This design was run with modified .lib files in place of the original ASAP7 PDK's. Gate delays, capacitances and power were changed (see the excerpt below), so these are not the results of the original ASAP7. The PDK's .lef, .gds and wire RC files are unchanged.

==> src/rtl/usb_rx_phy_if.sv <==
// Pad-side and SIE-side signals of the USB receive front-end.
// The master side drives the pads and rx_en; the slave side is the receiver.
interface usb_rx_phy_if;
  logic [1:0] d_i;
  logic       rx_en;
  logic [1:0] line_state;
  logic [7:0] rx_data;
  logic       rx_valid;
  logic       rx_active;
  logic       rx_error;
  logic       bus_reset;

  modport master (
    output d_i, rx_en,
    input  line_state, rx_data, rx_valid, rx_active, rx_error, bus_reset
  );

  modport slave (
    input  d_i, rx_en,
    output line_state, rx_data, rx_valid, rx_active, rx_error, bus_reset
  );
endinterface

==> src/rtl/usb_rx_phy.sv <==
// USB receive front-end: synchroniser, edge-locked bit recovery, NRZI decode,
// bit unstuffing, SYNC/EOP framing and bus-reset detection.
module usb_rx_phy #(
  parameter int unsigned CLK_PER_BIT  = 16,
  parameter bit          LOW_SPEED    = 1'b1,
  parameter int unsigned RESET_CYCLES = 60
) (
  input  logic         clk,
  input  logic         reset_n,
  usb_rx_phy_if.slave  bus
);

  localparam int unsigned PW = $clog2(CLK_PER_BIT);
  localparam int unsigned RW = $clog2(RESET_CYCLES + 1);
  localparam logic [PW-1:0] PH_HALF = PW'(CLK_PER_BIT / 2);
  localparam logic [PW-1:0] PH_LAST = PW'(CLK_PER_BIT - 1);
  localparam logic [RW-1:0] SE0_MAX = RW'(RESET_CYCLES);
  localparam logic [1:0] SYM_J   = LOW_SPEED ? 2'b01 : 2'b10;
  localparam logic [1:0] SYM_K   = LOW_SPEED ? 2'b10 : 2'b01;
  localparam logic [1:0] SYM_SE0 = 2'b00;

  typedef enum logic [2:0] {
    ST_IDLE,
    ST_SYNC,
    ST_DATA,
    ST_EOP,
    ST_ERROR
  } state_e;

  logic [1:0]    meta_q, line_q;
  logic [PW-1:0] phase_q, phase_d;
  logic [RW-1:0] se0_cnt_q;
  logic          bus_reset_q;
  state_e        state_q;
  logic [1:0]    prev_q;
  logic [2:0]    cnt_q;
  logic [2:0]    ones_q;
  logic [7:0]    shift_q;
  logic [7:0]    rx_data_q;
  logic          rx_valid_q, rx_active_q, rx_error_q;
  logic          strobe_c;
  logic          bit_c;
  logic [1:0]    sync_exp_c;

  // Two-flop synchroniser for the asynchronous pad pair
  always_ff @(posedge clk) begin
    if (!reset_n) begin
      meta_q <= 2'b00;
      line_q <= 2'b00;
    end else begin
      meta_q <= bus.d_i;
      line_q <= meta_q;
    end
  end

  // Phase counter realigns on every line transition so the strobe lands mid-bit
  always_comb begin
    phase_d = (phase_q == PH_LAST) ? '0 : phase_q + PW'(1);
    if (meta_q != line_q) phase_d = '0;
  end

  always_ff @(posedge clk) begin
    if (!reset_n) phase_q <= '0;
    else          phase_q <= phase_d;
  end

  assign strobe_c   = (phase_q == PH_HALF);
  assign bit_c      = (line_q == prev_q);
  assign sync_exp_c = ((cnt_q == 3'd7) || !cnt_q[0]) ? SYM_K : SYM_J;

  // SE0 duration counter, independent of the framing state
  always_ff @(posedge clk) begin
    if (!reset_n) begin
      se0_cnt_q   <= '0;
      bus_reset_q <= 1'b0;
    end else if (line_q == SYM_SE0) begin
      if (se0_cnt_q != SE0_MAX) se0_cnt_q <= se0_cnt_q + RW'(1);
      bus_reset_q <= (se0_cnt_q >= SE0_MAX - RW'(1));
    end else begin
      se0_cnt_q   <= '0;
      bus_reset_q <= 1'b0;
    end
  end

  // Framing FSM; cnt_q is the SYNC index, data bit count, EOP SE0 count or J run
  always_ff @(posedge clk) begin
    if (!reset_n) begin
      state_q     <= ST_IDLE;
      prev_q      <= SYM_J;
      cnt_q       <= 3'd0;
      ones_q      <= 3'd0;
      shift_q     <= 8'h00;
      rx_data_q   <= 8'h00;
      rx_valid_q  <= 1'b0;
      rx_active_q <= 1'b0;
      rx_error_q  <= 1'b0;
    end else begin
      rx_valid_q <= 1'b0;
      rx_error_q <= 1'b0;
      if (!bus.rx_en) begin
        state_q     <= ST_IDLE;
        prev_q      <= SYM_J;
        rx_active_q <= 1'b0;
      end else if (strobe_c) begin
        unique case (state_q)
          ST_IDLE: begin
            if (line_q == SYM_K) begin
              state_q <= ST_SYNC;
              prev_q  <= SYM_K;
              cnt_q   <= 3'd1;
            end
          end
          ST_SYNC: begin
            if (line_q == sync_exp_c) begin
              prev_q <= line_q;
              cnt_q  <= cnt_q + 3'd1;
              if (cnt_q == 3'd7) begin
                state_q     <= ST_DATA;
                rx_active_q <= 1'b1;
                ones_q      <= 3'd0;
              end
            end else begin
              state_q <= ST_IDLE;
              prev_q  <= SYM_J;
            end
          end
          ST_DATA: begin
            if (line_q == SYM_SE0) begin
              rx_active_q <= (cnt_q == 3'd0);
              rx_error_q  <= (cnt_q != 3'd0);
              state_q     <= (cnt_q == 3'd0) ? ST_EOP : ST_ERROR;
              cnt_q       <= (cnt_q == 3'd0) ? 3'd1 : 3'd0;
            end else begin
              prev_q <= line_q;
              if (ones_q == 3'd6) begin
                // Stuff bit slot: a 0 is discarded, a 1 is a stuffing violation
                ones_q <= 3'd0;
                if (bit_c) begin
                  state_q     <= ST_ERROR;
                  rx_active_q <= 1'b0;
                  rx_error_q  <= 1'b1;
                  cnt_q       <= 3'd0;
                end
              end else begin
                ones_q  <= bit_c ? ones_q + 3'd1 : 3'd0;
                shift_q <= {bit_c, shift_q[7:1]};
                cnt_q   <= cnt_q + 3'd1;
                if (cnt_q == 3'd7) begin
                  rx_data_q  <= {bit_c, shift_q[7:1]};
                  rx_valid_q <= 1'b1;
                end
              end
            end
          end
          ST_EOP: begin
            if (line_q == SYM_J) begin
              state_q     <= ST_IDLE;
              prev_q      <= SYM_J;
              rx_active_q <= 1'b0;
            end else if (line_q == SYM_SE0 && cnt_q != 3'd2) begin
              cnt_q <= cnt_q + 3'd1;
            end else begin
              state_q     <= ST_ERROR;
              rx_active_q <= 1'b0;
              rx_error_q  <= 1'b1;
              cnt_q       <= 3'd0;
            end
          end
          ST_ERROR: begin
            if (line_q == SYM_J) begin
              cnt_q <= cnt_q + 3'd1;
              if (cnt_q == 3'd6) begin
                state_q <= ST_IDLE;
                prev_q  <= SYM_J;
              end
            end else begin
              cnt_q <= 3'd0;
            end
          end
          default: begin
            state_q <= ST_IDLE;
            prev_q  <= SYM_J;
          end
        endcase
      end
    end
  end

  assign bus.line_state = line_q;
  assign bus.rx_data    = rx_data_q;
  assign bus.rx_valid   = rx_valid_q;
  assign bus.rx_active  = rx_active_q;
  assign bus.rx_error   = rx_error_q;
  assign bus.bus_reset  = bus_reset_q;

endmodule

==> src/flat_wrapper.sv <==
// flat-port wrapper written by rule: the top's interface ports become plain ports
module usb_rx_phy_flat 
#(
  parameter int unsigned CLK_PER_BIT  = 16,
  parameter bit          LOW_SPEED    = 1'b1,
  parameter int unsigned RESET_CYCLES = 60
)
  (clk, reset_n, bus_d_i, bus_rx_en, bus_line_state, bus_rx_data, bus_rx_valid, bus_rx_active, bus_rx_error, bus_bus_reset);
  usb_rx_phy_if bus_i ();
  input  logic clk;
  input  logic reset_n;
  input wire logic [$bits(bus_i.d_i)-1:0] bus_d_i;
  input wire logic [$bits(bus_i.rx_en)-1:0] bus_rx_en;
  output wire logic [$bits(bus_i.line_state)-1:0] bus_line_state;
  output wire logic [$bits(bus_i.rx_data)-1:0] bus_rx_data;
  output wire logic [$bits(bus_i.rx_valid)-1:0] bus_rx_valid;
  output wire logic [$bits(bus_i.rx_active)-1:0] bus_rx_active;
  output wire logic [$bits(bus_i.rx_error)-1:0] bus_rx_error;
  output wire logic [$bits(bus_i.bus_reset)-1:0] bus_bus_reset;
  assign bus_i.d_i = bus_d_i;
  assign bus_i.rx_en = bus_rx_en;
  assign bus_line_state = bus_i.line_state;
  assign bus_rx_data = bus_i.rx_data;
  assign bus_rx_valid = bus_i.rx_valid;
  assign bus_rx_active = bus_i.rx_active;
  assign bus_rx_error = bus_i.rx_error;
  assign bus_bus_reset = bus_i.bus_reset;
  usb_rx_phy #(.CLK_PER_BIT(CLK_PER_BIT), .LOW_SPEED(LOW_SPEED), .RESET_CYCLES(RESET_CYCLES)) u_core (.clk(clk), .reset_n(reset_n), .bus(bus_i));
endmodule
==> config.mk <==
export PLATFORM = asap7
export DESIGN_NAME = usb_rx_phy_flat
export DESIGN_NICKNAME = d
export VERILOG_FILES = /design/src/rtl/usb_rx_phy_if.sv /design/src/rtl/usb_rx_phy.sv /design/src/flat_wrapper.sv
export SDC_FILE = /design/constraint.sdc
export NUM_CORES = 1
export LEC_CHECK = 0
export BUFFER_PORTS_ARGS = -buffer_cell BUFx2_ASAP7_75t_R
export CORE_MARGIN = 1.5
export CORE_UTILIZATION = 60
export CORNER = TC
export CTS_CLUSTER_SIZE = 24
export DETAILED_ROUTE_END_ITERATION = 8
export PLACE_DENSITY = 0.92
export SYNTH_ARGS = -nofsm -noshare
export SYNTH_HDL_FRONTEND = slang
export SYNTH_SLANG_ARGS = --single-unit
export TC_NLDM_LIB_FILES = /design/modified/asap7sc7p5t_AO_RVT_TT_nldm_211120.lib /design/modified/asap7sc7p5t_INVBUF_RVT_TT_nldm_220122.lib /design/modified/asap7sc7p5t_OA_RVT_TT_nldm_211120.lib /design/modified/asap7sc7p5t_SIMPLE_RVT_TT_nldm_211120.lib /design/modified/asap7sc7p5t_SEQ_RVT_TT_nldm_220123.lib
==> constraint.sdc <==
# times in ps, capacitances in fF
create_clock -name clk -period 480 [get_ports clk]
set_clock_uncertainty 5 [all_clocks]
set_input_delay 48 -clock clk [delete_from_list [all_inputs] [get_ports clk]]
set_output_delay 48 -clock clk [all_outputs]
set_load 1 [all_outputs]
==> asap7_excerpts/config.mk <==
# From asap7/config.mk (excerpt)
# The design's config.mk overrides what is set with ?=.
export DONT_USE_CELLS          = *x1p*_ASAP7* *xp*_ASAP7*
export DONT_USE_CELLS          += SDF* ICG*
export IO_PLACER_H             ?= M4
export IO_PLACER_V             ?= M5
export MIN_ROUTING_LAYER       ?= M2
export MIN_CLK_ROUTING_LAYER   ?= M4
export MAX_ROUTING_LAYER       ?= M7
==> asap7_excerpts/tech.lef <==
# From asap7/lef/asap7_tech_1x_201209.lef (excerpt)
LAYER M2
  TYPE ROUTING ;
  DIRECTION HORIZONTAL ;
  WIDTH 0.018 ;
  PITCH 0.045 0.036 ;
END M2
LAYER M3
  TYPE ROUTING ;
  DIRECTION VERTICAL ;
  PITCH 0.036 ;
  WIDTH 0.018 ;
END M3
LAYER M4
  TYPE ROUTING ;
  DIRECTION HORIZONTAL ;
  PITCH 0.048 ;
  WIDTH 0.024 ;
END M4
LAYER M5
  TYPE ROUTING ;
  DIRECTION VERTICAL ;
  PITCH 0.048 ;
  WIDTH 0.024 ;
END M5
LAYER M6
  TYPE ROUTING ;
  DIRECTION HORIZONTAL ;
  PITCH 0.064 ;
  WIDTH 0.032 ;
END M6
LAYER M7
  TYPE ROUTING ;
  DIRECTION VERTICAL ;
  PITCH 0.064 ;
  WIDTH 0.032 ;
  TYPE ROUTING ;
  DIRECTION VERTICAL ;
END M7
# From asap7/lef/asap7sc7p5t_28_R_1x_220121a.lef (excerpt)
SITE asap7sc7p5t
  CLASS CORE ;
  SIZE 0.054 BY 0.270 ;
END asap7sc7p5t
==> asap7_excerpts/setRC.tcl <==
# From asap7/setRC.tcl (excerpt)
# Resistance in kohm and capacitance in fF, per um of wire. Final timing uses extracted values instead.
set_layer_rc -layer M2 -resistance 4.62311E-02 -capacitance 1.84542E-01
set_layer_rc -layer M3 -resistance 3.63251E-02 -capacitance 1.53955E-01
set_layer_rc -layer M4 -resistance 2.03083E-02 -capacitance 1.89434E-01
set_layer_rc -layer M5 -resistance 1.93005E-02 -capacitance 1.71593E-01
set_layer_rc -layer M6 -resistance 1.18619E-02 -capacitance 1.76146E-01
set_layer_rc -layer M7 -resistance 1.25311E-02 -capacitance 1.47030E-01
set_wire_rc -signal -resistance 3.23151E-02 -capacitance 1.73323E-01
set_wire_rc -clock -resistance 5.13971E-02 -capacitance 1.44549E-01
==> asap7_excerpts/modified/cells.lib <==
/* modified .lib: these are not the original PDK's values */
/* Excerpt of the modified library that the flow read. It holds, for a selection of cell families,
   the type with the most total area after synthesis. It also covers part of the worst setup path
   after layout. Some of that path's arcs have their delay table, with only the index points near
   the path's slews and loads. Of an arc's conditions, only those that set its delay on the path are
   kept. The other tables are samples, cut to their first index points. All files have the units and
   conditions of the first. Everything else is left out. */
/* /design/modified/asap7sc7p5t_AO_RVT_TT_nldm_211120.lib (modified) */
library (asap7sc7p5t_AO_RVT_TT_nldm_211120) {
  delay_model : table_lookup;
  capacitive_load_unit (1,ff);
  leakage_power_unit : "1pW";
  time_unit : "1ps";
  voltage_unit : "1V";
  input_threshold_pct_fall : 50;
  input_threshold_pct_rise : 50;
  nom_voltage : 0.7;
  output_threshold_pct_fall : 50;
  output_threshold_pct_rise : 50;
  slew_lower_threshold_pct_fall : 10;
  slew_lower_threshold_pct_rise : 10;
  slew_upper_threshold_pct_fall : 90;
  slew_upper_threshold_pct_rise : 90;
  lu_table_template (delay_template_7x7_x1) {
    variable_1 : input_net_transition;
    variable_2 : total_output_net_capacitance;
  }
  cell (AO21x1_ASAP7_75t_R) {
    area : 0.08748;
    leakage_power () {
      value : 115.266;
    }
    pin (Y) {
      direction : output;
      function : "(A1 * A2) + (B)";
      max_capacitance : 46.08;
      timing () {
        related_pin : "B";
        timing_sense : positive_unate;
        timing_type : combinational;
        when : "(!A1 * A2)";
        cell_fall (delay_template_7x7_x1) {
          index_1 ("20, 40, 80");
          index_2 ("0.72, 1.44");
          values ( \
            "32.2488, 36.2197", \
            "37.9136, 42.0184", \
            "46.0452, 50.3403" \
          );
        }
      }
    }
    pin (A1) {
      direction : input;
      capacitance : 0.533784;
      rise_capacitance : 0.533784;
      fall_capacitance : 0.52558;
    }
    pin (A2) {
      direction : input;
      capacitance : 0.547219;
      rise_capacitance : 0.547219;
      fall_capacitance : 0.546826;
    }
    pin (B) {
      direction : input;
      capacitance : 0.547908;
      rise_capacitance : 0.54193;
      fall_capacitance : 0.547908;
    }
  }
  cell (AO32x1_ASAP7_75t_R) {
    area : 0.11664;
    pin (Y) {
      direction : output;
      function : "(A1 * A2 * A3) + (B1 * B2)";
      max_capacitance : 46.08;
      timing () {
        related_pin : "A3";
        timing_sense : positive_unate;
        timing_type : combinational;
        when : "(A1 * A2 * B1 * !B2)";
        cell_fall (delay_template_7x7_x1) {
          index_1 ("20, 40, 80");
          index_2 ("0.72, 1.44");
          values ( \
            "44.4355, 48.9509", \
            "51.1973, 55.7157", \
            "62.1459, 66.897" \
          );
        }
      }
    }
    pin (A1) {
      direction : input;
      capacitance : 0.482303;
      rise_capacitance : 0.478571;
      fall_capacitance : 0.482303;
    }
    pin (A2) {
      direction : input;
      capacitance : 0.400197;
      rise_capacitance : 0.400197;
      fall_capacitance : 0.396655;
    }
    pin (A3) {
      direction : input;
      capacitance : 0.446714;
      rise_capacitance : 0.446714;
      fall_capacitance : 0.442609;
    }
    pin (B1) {
      direction : input;
      capacitance : 0.425329;
      rise_capacitance : 0.425329;
      fall_capacitance : 0.425316;
    }
    pin (B2) {
      direction : input;
      capacitance : 0.385088;
      rise_capacitance : 0.385088;
      fall_capacitance : 0.379655;
    }
  }
  cell (AOI21x1_ASAP7_75t_R) {
    area : 0.11664;
    pin (Y) {
      direction : output;
      function : "(!A1 * !B) + (!A2 * !B)";
      max_capacitance : 23.04;
      timing () {
        related_pin : "A2";
        timing_sense : negative_unate;
        timing_type : combinational;
        cell_rise (delay_template_7x7_x1) {
          index_1 ("5, 10, 20");
          index_2 ("0.36, 0.72, 1.44");
          values ( \
            "11.5493, 13.432, 17.1381", \
            "13.3686, 15.2284, 18.9802", \
            "16.3345, 18.4924, 22.4923" \
          );
        }
      }
    }
    pin (A1) {
      direction : input;
      capacitance : 1.06802;
      rise_capacitance : 1.05488;
      fall_capacitance : 1.06802;
    }
    pin (A2) {
      direction : input;
      capacitance : 0.924757;
      rise_capacitance : 0.924757;
      fall_capacitance : 0.923966;
    }
    pin (B) {
      direction : input;
      capacitance : 1.089;
      rise_capacitance : 1.089;
      fall_capacitance : 1.0871;
    }
  }
}
/* /design/modified/asap7sc7p5t_INVBUF_RVT_TT_nldm_220122.lib (modified) */
library (asap7sc7p5t_INVBUF_RVT_TT_nldm_211120) {
  lu_table_template (delay_template_7x7_x1) {
    variable_1 : input_net_transition;
    variable_2 : total_output_net_capacitance;
  }
  cell (BUFx2_ASAP7_75t_R) {
    area : 0.0729;
    leakage_power () {
      value : 182.811;
    }
    pin (Y) {
      direction : output;
      function : "A";
      max_capacitance : 92.16;
      timing () {
        related_pin : "A";
        timing_sense : positive_unate;
        timing_type : combinational;
        cell_rise (delay_template_7x7_x1) {
          index_1 ("5, 10, 20");
          index_2 ("1.44, 2.88");
          values ( \
            "17.6533, 21.1095", \
            "19.5063, 22.89", \
            "22.8739, 26.2805" \
          );
        }
      }
    }
    pin (A) {
      direction : input;
      capacitance : 0.566336;
      rise_capacitance : 0.566336;
      fall_capacitance : 0.566284;
    }
  }
  cell (INVx1_ASAP7_75t_R) {
    area : 0.04374;
    leakage_power () {
      value : 75.2034;
    }
    pin (Y) {
      direction : output;
      function : "!A";
      max_capacitance : 46.08;
      timing () {
        related_pin : "A";
        timing_sense : negative_unate;
        timing_type : combinational;
        cell_rise (delay_template_7x7_x1) {
          index_1 ("5, 10, 20");
          index_2 ("0.72, 1.44");
          values ( \
            "7.87415, 11.219", \
            "9.91727, 13.2421", \
            "13.2162, 17.4062" \
          );
        }
      }
    }
    pin (A) {
      direction : input;
      capacitance : 0.626127;
      rise_capacitance : 0.626127;
      fall_capacitance : 0.625843;
    }
  }
}
/* /design/modified/asap7sc7p5t_OA_RVT_TT_nldm_211120.lib (modified) */
library (asap7sc7p5t_OA_RVT_TT_nldm_211120) {
  lu_table_template (delay_template_7x7_x1) {
    variable_1 : input_net_transition;
    variable_2 : total_output_net_capacitance;
  }
  power_lut_template (power_template_7x7_x1) {
    variable_1 : input_transition_time;
    variable_2 : total_output_net_capacitance;
  }
  cell (OA211x2_ASAP7_75t_R) {
    area : 0.11664;
    leakage_power () {
      value : 253.514;
    }
    pin (Y) {
      direction : output;
      function : "(A1 * B * C) + (A2 * B * C)";
      max_capacitance : 92.16;
      timing () {
        related_pin : "A1";
        timing_sense : positive_unate;
        timing_type : combinational;
        cell_rise (delay_template_7x7_x1) {
          index_1 ("5, 10");
          index_2 ("1.44, 2.88");
          values ( \
            "31.5195, 36.5357", \
            "33.2077, 38.2302" \
          );
        }
      }
      internal_power () {
        related_pin : "C";
        when : "(!A1 * A2 * B)";
        rise_power (power_template_7x7_x1) {
          index_1 ("5, 10");
          index_2 ("1.44, 2.88, 5.76");
          values ( \
            "0.136838, 0.141333, 0.147076", \
            "0.135405, 0.140001, 0.146138" \
          );
        }
      }
    }
    pin (A1) {
      direction : input;
      capacitance : 0.697972;
      rise_capacitance : 0.690866;
      fall_capacitance : 0.697972;
    }
    pin (A2) {
      direction : input;
      capacitance : 0.739178;
      rise_capacitance : 0.738811;
      fall_capacitance : 0.739178;
    }
    pin (B) {
      direction : input;
      capacitance : 0.563151;
      rise_capacitance : 0.563151;
      fall_capacitance : 0.554195;
    }
    pin (C) {
      direction : input;
      capacitance : 0.578369;
      rise_capacitance : 0.578369;
      fall_capacitance : 0.566074;
    }
  }
}
/* /design/modified/asap7sc7p5t_SIMPLE_RVT_TT_nldm_211120.lib (modified) */
library (asap7sc7p5t_SIMPLE_RVT_TT_nldm_211120) {
  lu_table_template (delay_template_7x7_x1) {
    variable_1 : input_net_transition;
    variable_2 : total_output_net_capacitance;
  }
  power_lut_template (power_template_7x7_x1) {
    variable_1 : input_transition_time;
    variable_2 : total_output_net_capacitance;
  }
  cell (AND2x2_ASAP7_75t_R) {
    area : 0.08748;
    leakage_power () {
      value : 197.718;
    }
    pin (Y) {
      direction : output;
      function : "(A * B)";
      max_capacitance : 92.16;
      timing () {
        related_pin : "A";
        timing_sense : positive_unate;
        timing_type : combinational;
        cell_rise (delay_template_7x7_x1) {
          index_1 ("5, 10");
          index_2 ("1.44, 2.88");
          values ( \
            "15.3048, 18.127", \
            "16.2589, 19.0726" \
          );
        }
      }
    }
    pin (A) {
      direction : input;
      capacitance : 0.575158;
      rise_capacitance : 0.575158;
      fall_capacitance : 0.559423;
    }
    pin (B) {
      direction : input;
      capacitance : 0.626323;
      rise_capacitance : 0.62597;
      fall_capacitance : 0.626323;
    }
  }
  cell (NAND2x1_ASAP7_75t_R) {
    area : 0.08748;
    leakage_power () {
      value : 121.343;
    }
    pin (Y) {
      direction : output;
      function : "(!A) + (!B)";
      max_capacitance : 46.08;
      timing () {
        related_pin : "A";
        timing_sense : negative_unate;
        timing_type : combinational;
        cell_rise (delay_template_7x7_x1) {
          index_1 ("5, 10");
          index_2 ("0.72, 1.44");
          values ( \
            "8.19791, 10.5396", \
            "9.55307, 11.9717" \
          );
        }
      }
      internal_power () {
        related_pin : "B";
        rise_power (power_template_7x7_x1) {
          index_1 ("5, 10");
          index_2 ("0.72, 1.44, 2.88");
          values ( \
            "0.124093, 0.129029, 0.133027", \
            "0.119211, 0.123078, 0.127552" \
          );
        }
      }
    }
    pin (A) {
      direction : input;
      capacitance : 1.11891;
      rise_capacitance : 1.11891;
      fall_capacitance : 1.07799;
    }
    pin (B) {
      direction : input;
      capacitance : 1.11907;
      rise_capacitance : 1.11739;
      fall_capacitance : 1.11907;
    }
  }
  cell (NOR2x1_ASAP7_75t_R) {
    area : 0.08748;
    leakage_power () {
      value : 118.17;
    }
    pin (Y) {
      direction : output;
      function : "(!A * !B)";
      max_capacitance : 46.08;
      timing () {
        related_pin : "A";
        timing_sense : negative_unate;
        timing_type : combinational;
        cell_rise (delay_template_7x7_x1) {
          index_1 ("5, 10, 20");
          index_2 ("0.72, 1.44");
          values ( \
            "8.9263, 11.6247", \
            "10.3724, 13.0921", \
            "12.6685, 15.6948" \
          );
        }
      }
    }
    pin (A) {
      direction : input;
      capacitance : 1.38188;
      rise_capacitance : 1.32997;
      fall_capacitance : 1.38188;
    }
    pin (B) {
      direction : input;
      capacitance : 1.40371;
      rise_capacitance : 1.40371;
      fall_capacitance : 1.4003;
    }
  }
  cell (OR3x1_ASAP7_75t_R) {
    area : 0.08748;
    leakage_power () {
      value : 78.0413;
    }
    pin (Y) {
      direction : output;
      function : "(A) + (B) + (C)";
      max_capacitance : 46.08;
    }
    pin (A) {
      direction : input;
      capacitance : 0.65066;
      rise_capacitance : 0.65066;
      fall_capacitance : 0.648353;
    }
    pin (B) {
      direction : input;
      capacitance : 0.608368;
      rise_capacitance : 0.595917;
      fall_capacitance : 0.608368;
    }
    pin (C) {
      direction : input;
      capacitance : 0.608683;
      rise_capacitance : 0.59507;
      fall_capacitance : 0.608683;
    }
  }
  cell (OR4x2_ASAP7_75t_R) {
    area : 0.11664;
    pin (Y) {
      direction : output;
      function : "(A) + (B) + (C) + (D)";
      max_capacitance : 92.16;
      timing () {
        related_pin : "A";
        timing_sense : positive_unate;
        timing_type : combinational;
        cell_fall (delay_template_7x7_x1) {
          index_1 ("5, 10, 20, 40");
          index_2 ("2.88, 5.76");
          values ( \
            "51.7029, 60.1438", \
            "52.6443, 61.0675", \
            "55.1448, 63.592", \
            "61.5037, 69.9161" \
          );
        }
      }
    }
    pin (A) {
      direction : input;
      capacitance : 0.653677;
      rise_capacitance : 0.653677;
      fall_capacitance : 0.652561;
    }
    pin (B) {
      direction : input;
      capacitance : 0.606735;
      rise_capacitance : 0.593844;
      fall_capacitance : 0.606735;
    }
    pin (C) {
      direction : input;
      capacitance : 0.603156;
      rise_capacitance : 0.59064;
      fall_capacitance : 0.603156;
    }
    pin (D) {
      direction : input;
      capacitance : 0.622312;
      rise_capacitance : 0.608779;
      fall_capacitance : 0.622312;
    }
  }
  cell (OR5x1_ASAP7_75t_R) {
    area : 0.11664;
    pin (Y) {
      direction : output;
      function : "(A) + (B) + (C) + (D) + (E)";
      max_capacitance : 46.08;
      timing () {
        related_pin : "E";
        timing_sense : positive_unate;
        timing_type : combinational;
        cell_fall (delay_template_7x7_x1) {
          index_1 ("40, 80, 160");
          index_2 ("1.44, 2.88");
          values ( \
            "64.0511, 72.3385", \
            "69.6727, 78.0757", \
            "77.0114, 85.6645" \
          );
        }
      }
    }
    pin (A) {
      direction : input;
      capacitance : 0.568327;
      rise_capacitance : 0.568327;
      fall_capacitance : 0.566827;
    }
    pin (B) {
      direction : input;
      capacitance : 0.516634;
      rise_capacitance : 0.503972;
      fall_capacitance : 0.516634;
    }
    pin (C) {
      direction : input;
      capacitance : 0.514807;
      rise_capacitance : 0.501781;
      fall_capacitance : 0.514807;
    }
    pin (D) {
      direction : input;
      capacitance : 0.5155;
      rise_capacitance : 0.502745;
      fall_capacitance : 0.5155;
    }
    pin (E) {
      direction : input;
      capacitance : 0.556538;
      rise_capacitance : 0.54286;
      fall_capacitance : 0.556538;
    }
  }
  cell (XOR2x1_ASAP7_75t_R) {
    area : 0.17496;
    pin (Y) {
      direction : output;
      function : "(A * !B) + (!A * B)";
      max_capacitance : 46.08;
      timing () {
        related_pin : "B";
        timing_sense : positive_unate;
        timing_type : combinational;
        when : "!A";
        cell_fall (delay_template_7x7_x1) {
          index_1 ("40, 80, 160, 320");
          index_2 ("0.72, 1.44, 2.88, 5.76");
          values ( \
            "40.756, 43.3807, 47.4726, 54.5021", \
            "51.7295, 54.4059, 58.796, 66.081", \
            "66.7931, 69.767, 74.6213, 82.2378", \
            "88.0966, 91.4038, 96.7409, 104.966" \
          );
        }
      }
    }
    pin (A) {
      direction : input;
      capacitance : 2.03546;
      rise_capacitance : 2.03546;
      fall_capacitance : 2.01373;
    }
    pin (B) {
      direction : input;
      capacitance : 2.04026;
      rise_capacitance : 2.04026;
      fall_capacitance : 1.98427;
    }
  }
  cell (XOR2x2_ASAP7_75t_R) {
    area : 0.16038;
    leakage_power () {
      value : 224.937;
    }
    pin (Y) {
      direction : output;
      function : "(A * !B) + (!A * B)";
      max_capacitance : 92.16;
    }
    pin (A) {
      direction : input;
      capacitance : 1.23392;
      rise_capacitance : 1.12446;
      fall_capacitance : 1.23392;
    }
    pin (B) {
      direction : input;
      capacitance : 1.30252;
      rise_capacitance : 1.30252;
      fall_capacitance : 1.29221;
    }
  }
}
/* /design/modified/asap7sc7p5t_SEQ_RVT_TT_nldm_220123.lib (modified) */
library (asap7sc7p5t_SEQ_RVT_TT_nldm_220123) {
  lu_table_template (delay_template_7x7) {
    variable_1 : input_net_transition;
    variable_2 : total_output_net_capacitance;
  }
  power_lut_template (passive_power_template_7x1) {
    variable_1 : input_transition_time;
  }
  cell (DFFHQNx1_ASAP7_75t_R) {
    area : 0.2916;
    leakage_power () {
      value : 199.871;
    }
    pin (QN) {
      direction : output;
      function : "IQN";
      max_capacitance : 46.08;
      timing () {
        related_pin : "CLK";
        timing_sense : non_unate;
        timing_type : rising_edge;
        cell_fall (delay_template_7x7) {
          index_1 ("20, 40, 80");
          index_2 ("5.76, 11.52");
          values ( \
            "80.2033, 101.869", \
            "86.1147, 107.796", \
            "94.2508, 115.923" \
          );
        }
      }
    }
    pin (CLK) {
      direction : input;
      capacitance : 0.636146;
      rise_capacitance : 0.635786;
      fall_capacitance : 0.636146;
      internal_power () {
        when : "(!D * !QN)";
        fall_power (passive_power_template_7x1) {
          index_1 ("5, 10");
          values ( \
            "0.694343, 0.69019" \
          );
        }
      }
    }
    pin (D) {
      direction : input;
      capacitance : 0.748821;
      rise_capacitance : 0.748821;
      fall_capacitance : 0.744646;
    }
    ff (IQN,IQNN) {
      clocked_on : "CLK";
      next_state : "!D";
    }
  }
}
The following results are with the modified .lib, not the original.
Word-level counts from Yosys, hierarchy flattened
Index checks and enable logic that the tools add are counted.
{"block": "op_classes", "muxes": 50, "add_sub_neg": 4, "bitwise_logic": 6, "n_eq_ne": 29, "order_cmp": 1, "reduce_logical": 22}
{"op": "3-bit two-way mux", "count": 23}
{"op": "3-bit case mux with 5 select lines", "count": 2}
{"op": "6-bit AND reduction", "count": 3}
{"op": "1-bit two-way mux", "count": 14}
{"op": "2-bit two-way mux", "count": 7}
{"op": "7-bit AND reduction", "count": 2}
{"op": "3-bit equality test, second input constant", "count": 4}
{"op": "2-bit by 1-bit != test with 1-bit output, second input constant", "count": 6}
{"op": "2-bit case mux with 5 select lines", "count": 1}
{"op": "4-bit equality test, second input constant", "count": 2}
{"op": "8-bit AND reduction", "count": 1}
{"op": "3-bit by 1-bit adder with 3-bit output, second input constant", "count": 2}
{"op": "6-bit by 1-bit adder with 6-bit output, second input constant", "count": 1}
{"op": "3-bit by 2-bit equality test with 1-bit output, second input constant", "count": 2}
{"op": "6-bit >= comparator, second input constant", "count": 1}
{"op": "3-bit logical NOT", "count": 2}
{"op": "3-bit by 1-bit != test with 1-bit output, second input constant", "count": 2}
{"op": "3-bit by 2-bit != test with 1-bit output, second input constant", "count": 2}
{"op": "6-bit != test, second input constant", "count": 1}
{"op": "1-bit NOT", "count": 6}
{"op": "3-bit case mux with 2 select lines", "count": 1}
{"op": "3-bit nonzero test", "count": 2}
{"op": "6-bit OR reduction", "count": 1}
{"op": "5-bit AND reduction", "count": 1}
{"op": "other kinds (20)", "count": 23}
{"block": "word_totals", "out_inout_bits": 14, "in_bits": 5, "register_bits": 45}

Logic depth before layout (Yosys ltp)
{"block": "logic_depth", "word_depth": 6, "depth_mapped": 7, "ltp_nobuf": 6}

Least setup slack after synthesis
No wires, ideal clock.
{"block": "synth_path", "kind": "register to register", "startpoint": "register u_core.line_q[0], in the netlist u_core.bus.line_state[0]", "endpoint": "register u_core.state_q[2]", "n_path_buf": 1, "period_less_slack_ps": 366.0, "arrival_ps": 338.7, "path_slack_ps": 114.0, "required_time_ps": 452.8, "stages_incl_launch_ff": 8, "cell_sequence": "DFFHQNx1 -> BUFx6f -> XOR2x1 -> OR5x1 -> AO32x1 -> OR4x2 -> AO21x1 -> AOI21x1"}
{"block": "synth_via", "elab_chain_cells": 4}
{"element": "start: declaration", "line_no": "usb_rx_phy.sv:30", "source": "logic [1:0] meta_q, line_q;"}
{"element": "start signal: assignment", "line_no": "usb_rx_phy.sv:52", "source": "line_q <= meta_q;"}
{"element": "2-bit logical NOT", "line_no": "usb_rx_phy.sv:128, usb_rx_phy.sv:160"}
{"element": "1-bit logical AND", "line_no": "usb_rx_phy.sv:160", "source": "end else if (line_q == SYM_SE0 && cnt_q != 3'd2) begin"}
{"element": "3-bit != test (no line)"}
{"element": "8-bit AND reduction (no line)"}
{"element": "end signal: assignment", "line_no": "usb_rx_phy.sv:131", "source": "state_q <= (cnt_q == 3'd0) ? ST_EOP : ST_ERROR;"}
{"element": "end: declaration", "line_no": "usb_rx_phy.sv:34", "source": "state_e state_q;"}
Parallel ways exist; a longest one is shown, timed or not.
A chain may end at the register's enable or synchronous reset.

Worst setup path in the final report
Ends and elaborated chain as after synthesis.

Use of the excerpt's cells after synthesis
{"lib_cell": "DFFHQNx1", "count": 44, "area_um2": 12.830}
{"lib_cell": "OA211x2", "count": 21, "area_um2": 2.449}
{"lib_cell": "NAND2x1", "count": 22, "area_um2": 1.925}
{"lib_cell": "AND2x2", "count": 19, "area_um2": 1.662}
{"lib_cell": "AO21x1", "count": 17, "area_um2": 1.487}
{"lib_cell": "INVx1", "count": 34, "area_um2": 1.487}
{"lib_cell": "BUFx2", "count": 13, "area_um2": 0.948}
{"lib_cell": "NOR2x1", "count": 9, "area_um2": 0.787}
{"lib_cell": "XOR2x2", "count": 4, "area_um2": 0.642}
{"lib_cell": "OR3x1", "count": 7, "area_um2": 0.612}
{"lib_cell": "OR5x1", "count": 5, "area_um2": 0.583}
{"lib_cell": "AOI21x1", "count": 4, "area_um2": 0.467}
{"lib_cell": "AO32x1", "count": 2, "area_um2": 0.233}
{"lib_cell": "XOR2x1", "count": 1, "area_um2": 0.175}
{"lib_cell": "OR4x2", "count": 1, "area_um2": 0.117}
{"lib_cell": "other types (16)", "count": 64, "area_um2": 6.882}
{"lib_cell": "total", "count": 267, "area_um2": 33.286}

Cell delays on the worst setup path of the routed design
Extracted parasitics: loads include the wires, and delays are computed at the effective capacitance, not at the whole load.
{"block": "layout_launch", "kind": "register to register", "launch_clk_at_ps": 62.6}
{"lib_cell": "DFFHQNx1", "pins": "CLK->QN", "edge_in_out": "rise->fall", "wire_delay_in_ps": 0.0, "in_slew_ps": 52.9, "fanout": 9, "load_cap_fF": 9.08, "cell_delay_ps": 100.6, "t_out_ps": 163.2}
{"lib_cell": "XOR2x1", "pins": "B->Y", "edge_in_out": "fall->fall", "wire_delay_in_ps": 1.3, "in_slew_ps": 82.5, "fanout": 2, "load_cap_fF": 2.24, "cell_delay_ps": 57.3, "t_out_ps": 221.8}
{"lib_cell": "OR5x1", "pins": "E->Y", "edge_in_out": "fall->fall", "wire_delay_in_ps": 0.2, "in_slew_ps": 46.1, "fanout": 3, "load_cap_fF": 2.25, "cell_delay_ps": 69.5, "t_out_ps": 291.5}
{"lib_cell": "AO32x1", "pins": "A3->Y", "edge_in_out": "fall->fall", "wire_delay_in_ps": 0.2, "in_slew_ps": 32.3, "fanout": 1, "load_cap_fF": 0.79, "cell_delay_ps": 49.0, "t_out_ps": 340.7}
{"lib_cell": "OR4x2", "pins": "A->Y", "edge_in_out": "fall->fall", "wire_delay_in_ps": 0.1, "in_slew_ps": 16.1, "fanout": 5, "load_cap_fF": 5.47, "cell_delay_ps": 61.5, "t_out_ps": 402.3}
{"lib_cell": "AO21x1", "pins": "B->Y", "edge_in_out": "fall->fall", "wire_delay_in_ps": 0.4, "in_slew_ps": 37.0, "fanout": 1, "load_cap_fF": 1.18, "cell_delay_ps": 39.6, "t_out_ps": 442.3}
{"lib_cell": "AOI21x1", "pins": "A2->Y", "edge_in_out": "fall->rise", "wire_delay_in_ps": 0.2, "in_slew_ps": 17.6, "fanout": 1, "load_cap_fF": 0.90, "cell_delay_ps": 18.7, "t_out_ps": 461.2}
{"block": "layout_path_end", "arrival_ps": 461.3, "required_time_ps": 525.9, "path_slack_ps": 64.6}

The following results are with the modified .lib, not the original.
==> flow_summary.yaml <==
finish:
  area_growth_pct: 11.3
  finalNetCount: 287
  drive_above_1_share_pct: 33.2
  antennaDiodeCount: 0
  final_area_um2: 37.1
pwr:
  p_int_w: 0.000189
  pwr-share-seq_pct: 55.3
  power_density_nw_per_um2: 6570
  p_comb_share_pct: 4.2
  p_switching_w: 0.0000545
  power.share.switching_pct: 22.4
  peakVddDrop_mv: 1.80
  p_clk_share_pct: 40.6
  leakagePower_nw: 43.3
sta:
  fin_crit_sh_pct: 86.5
  period_needed_ps: 415
  slew_viol_final: 0
  setup_viol: 0
  grt_setup_unrepaired: "no"
  fmax_ghz: 2.41
  max_slew_margin_pct: 49.1
  worst_pin_slew_ps: 163
  timing.setup.tns_ps: 0
  hold_violations: 0
yosys:
  synth-seq-area-share_pct: 38.5
  netlist_area_um2: 33.3
  synth_top_cell_by_area: "DFFHQNx1"
  syn-num-nets: 272
  avgSynthCellArea_um2: 0.125
  synth_area_leaders: "DFFHQNx1, OA211x2, NAND2x1, AND2x2, AND3x1"
  ys_async_sr_fraction_pct: 0
  synth-main-ff-cell: "DFFHQNx1"
  syn_inst: 267
  ys_types: 31
  yosysWarnings: 1
  synth_seq_cells: 44
  synth_top_area_share_pct: 38.5
global_routing:
  track_usage_pct: 6.47
  first_global_vias: 2162
  grt_max_degree: 32
  grt_overflow_total: 0
  grt_pass1_wl_um: 939
critical_path:
  crit_required_ps: 526
  slowest_delay_ps: 101
  r2r_slack_ps: 65
  crit_chain: "XOR2x1 > OR5x1 > AO32x1 > OR4x2 > AO21x1 > AOI21x1"
  worstSetupPathType: "flip-flop to flip-flop"
  critPathMaxFanout: 9
  startpoint_type: "flip-flop"
  rr_worst_depth: 6
  crit_path_end_kind: "flip-flop"
  r2r-start: "u_core.bus.line_state[0]"
  crit_arrival_ps: 461
  worstReg2RegEnd: "u_core.state_q[2]"
  cp_slowest_cell: "DFFHQNx1"
clocking:
  cts_tree: "done"
  clk_pin_slew_ps: 53
  cts-htree-levels: 2
  clkLatencyLatePin_ps: 63
  cts_sinks: 44
  clock_path_buffers: 2
  numCtsBuffers: 5
  ctsResizeCount: 0
  cts_root_buffer: "BUFx2"
floorplan:
  fp.dieH_um: 10.4
  die_x_um: 10.4
  num_rows: 27
  die-area_um2: 109
  core_area_um2: 53.9
  boundaryPins: 19
  initial_utilization_pct: 61.7
worst_hold_path:
  min_to: "u_core.meta_q[0]"
  min-delay-path-class: "input port to flip-flop"
  min-delay-start: "bus_d_i[0]"
  hold_depth: 3
route:
  routed_via_density: 7.00
  drt-initial-drc-count: 83
  wl_per_cell_um: 1.68
  ant_nets: 0
  routed_wl_um: 565
  vias: 2358
  drc_errors: 0
  drtPass1Iterations: 3
placed_design:
  io_buffers: 18
  place_area_um2: 35.2
  dp_hpwl_um: 404
  gp_congestion: 0.521
job:
  cap_violations: 0
run_status:
  status: "finished, final reports clean"
## cell usage in the layout, fill, tap and decap left out, types with 4 or more instances in the layout
cell type and n:
AND4x1 9, AOI21x1 4, INVx1 34, BUFx2 26, NAND2x1 22, XOR2x2 4
DFFHQNx1 44, OA21x2 9, AND3x1 17, OR5x1 5, OA211x2 21, AO21x1 17
NOR2x1 9, OR3x1 7, OAI21x1 7, OR2x2 4, AND2x2 19
## how the worst max path moves through the flow
stage / from / end / slack, ps / cells after the start
2_1_floorplan: u_core.bus.line_state[0] / u_core.state_q[2] / 114 / 7
3_3_place_gp: u_core.bus.line_state[0] / u_core.state_q[2] / 81 / 6
3_5_place_dp: u_core.bus.line_state[0] / u_core.state_q[2] / 75 / 6
4_1_cts: u_core.bus.line_state[0] / u_core.state_q[2] / 67 / 6
5_1_grt: u_core.bus.line_state[0] / u_core.state_q[2] / 58 / 6
6_report: u_core.bus.line_state[0] / u_core.state_q[2] / 65 / 6
## final cells by class
class	instances	area, um^2
Timing Repair Buffer	23	1.71
Fill cell	247	16.9
Tap cell	54	1.57
Multi-Input combinational cell	173	17.7
Sequential cell	44	12.8
Inverter	35	1.56
Clock buffer	8	1.68
## flip-flops by register name, summed over array words and instances (netlist names), 2 cells and up
name and cells:
u_core.bus.rx_data 8, u_core.shift_q 7, u_core.se0_cnt_q 6, u_core.phase_q 4
u_core.cnt_q 3, u_core.ones_q 3, u_core.state_q 3, u_core.bus.line_state 2
u_core.meta_q 2, u_core.prev_q 2
## routing by layer
metal / GRT usage, % / vias to the layer above / wire length (um)
M2: 13.0 / 1246 / 203
M1: - / 948 / -
M7: 0 / - / 0
M3: 13.9 / 150 / 294
M6: 0 / 0 / 0
M4: 2.52 / 14 / 56
M5: 1.85 / 0 / 11
## metrics by stage
stage                     utilization [%]  hold WS (ps)  power (W)  setup slack (ps)  instances
final                                68.7          2.24   0.000244              64.6        337
after floorplan                         -          45.3   0.000149               114        267
after detailed placement             65.2          62.4   0.000150              75.5        326
after global placement               65.2          62.2   0.000150              81.4        326
after global routing                 68.7         0.145   0.000248              58.3        337
after CTS                            68.6         0.133   0.000244              66.8        336
## synthesized netlist by cell type, drive strengths merged (5+ instances only)
cell and number:
DFFHQN 44, INV 35, NAND2 22, OA211 21
AND2 19, AND3 17, AO21 17, BUF 15
AND4 9, NOR2 9, OA21 9, OAI21 7
OR3 7, OR5 5, XOR2 5
## worst max-delay path: cells and delay by family (launching register included)
family / cells / cell delay [ps]
XOR/XNOR: 1 / 57
flip-flops: 1 / 101
AND/OR/NAND/NOR: 2 / 131
AO/OA/AOI/OAI: 3 / 107
## cell families after synthesis
group	share of synthesized area [%]
buffers and inverters	8.23
xor gates and xnor gates	3.90
DFF	38.5
and+or+nand+nor	28.8
AOI/OAI and AO/OA	20.5
## power groups by stage
stage / Combinational (W) / Sequential, W / Clock [W]
final: 0.0000102 / 0.000135 / 0.0000988
after global routing: 0.0000107 / 0.000135 / 0.000102
after CTS: 0.0000100 / 0.000135 / 0.0000992
after detailed placement: 0.00000976 / 0.000141 / 0
after global placement: 0.00000968 / 0.000141 / 0
after floorplan: 0.00000961 / 0.000140 / 0
## timing repair
item	4_1_cts	5_1_grt
hold endpoints to repair	2	1
hold buffers	2	1
setup buffers	0	0
setup endpoints to repair	0	0
Note: power is estimated with default switching activity, not from simulation.
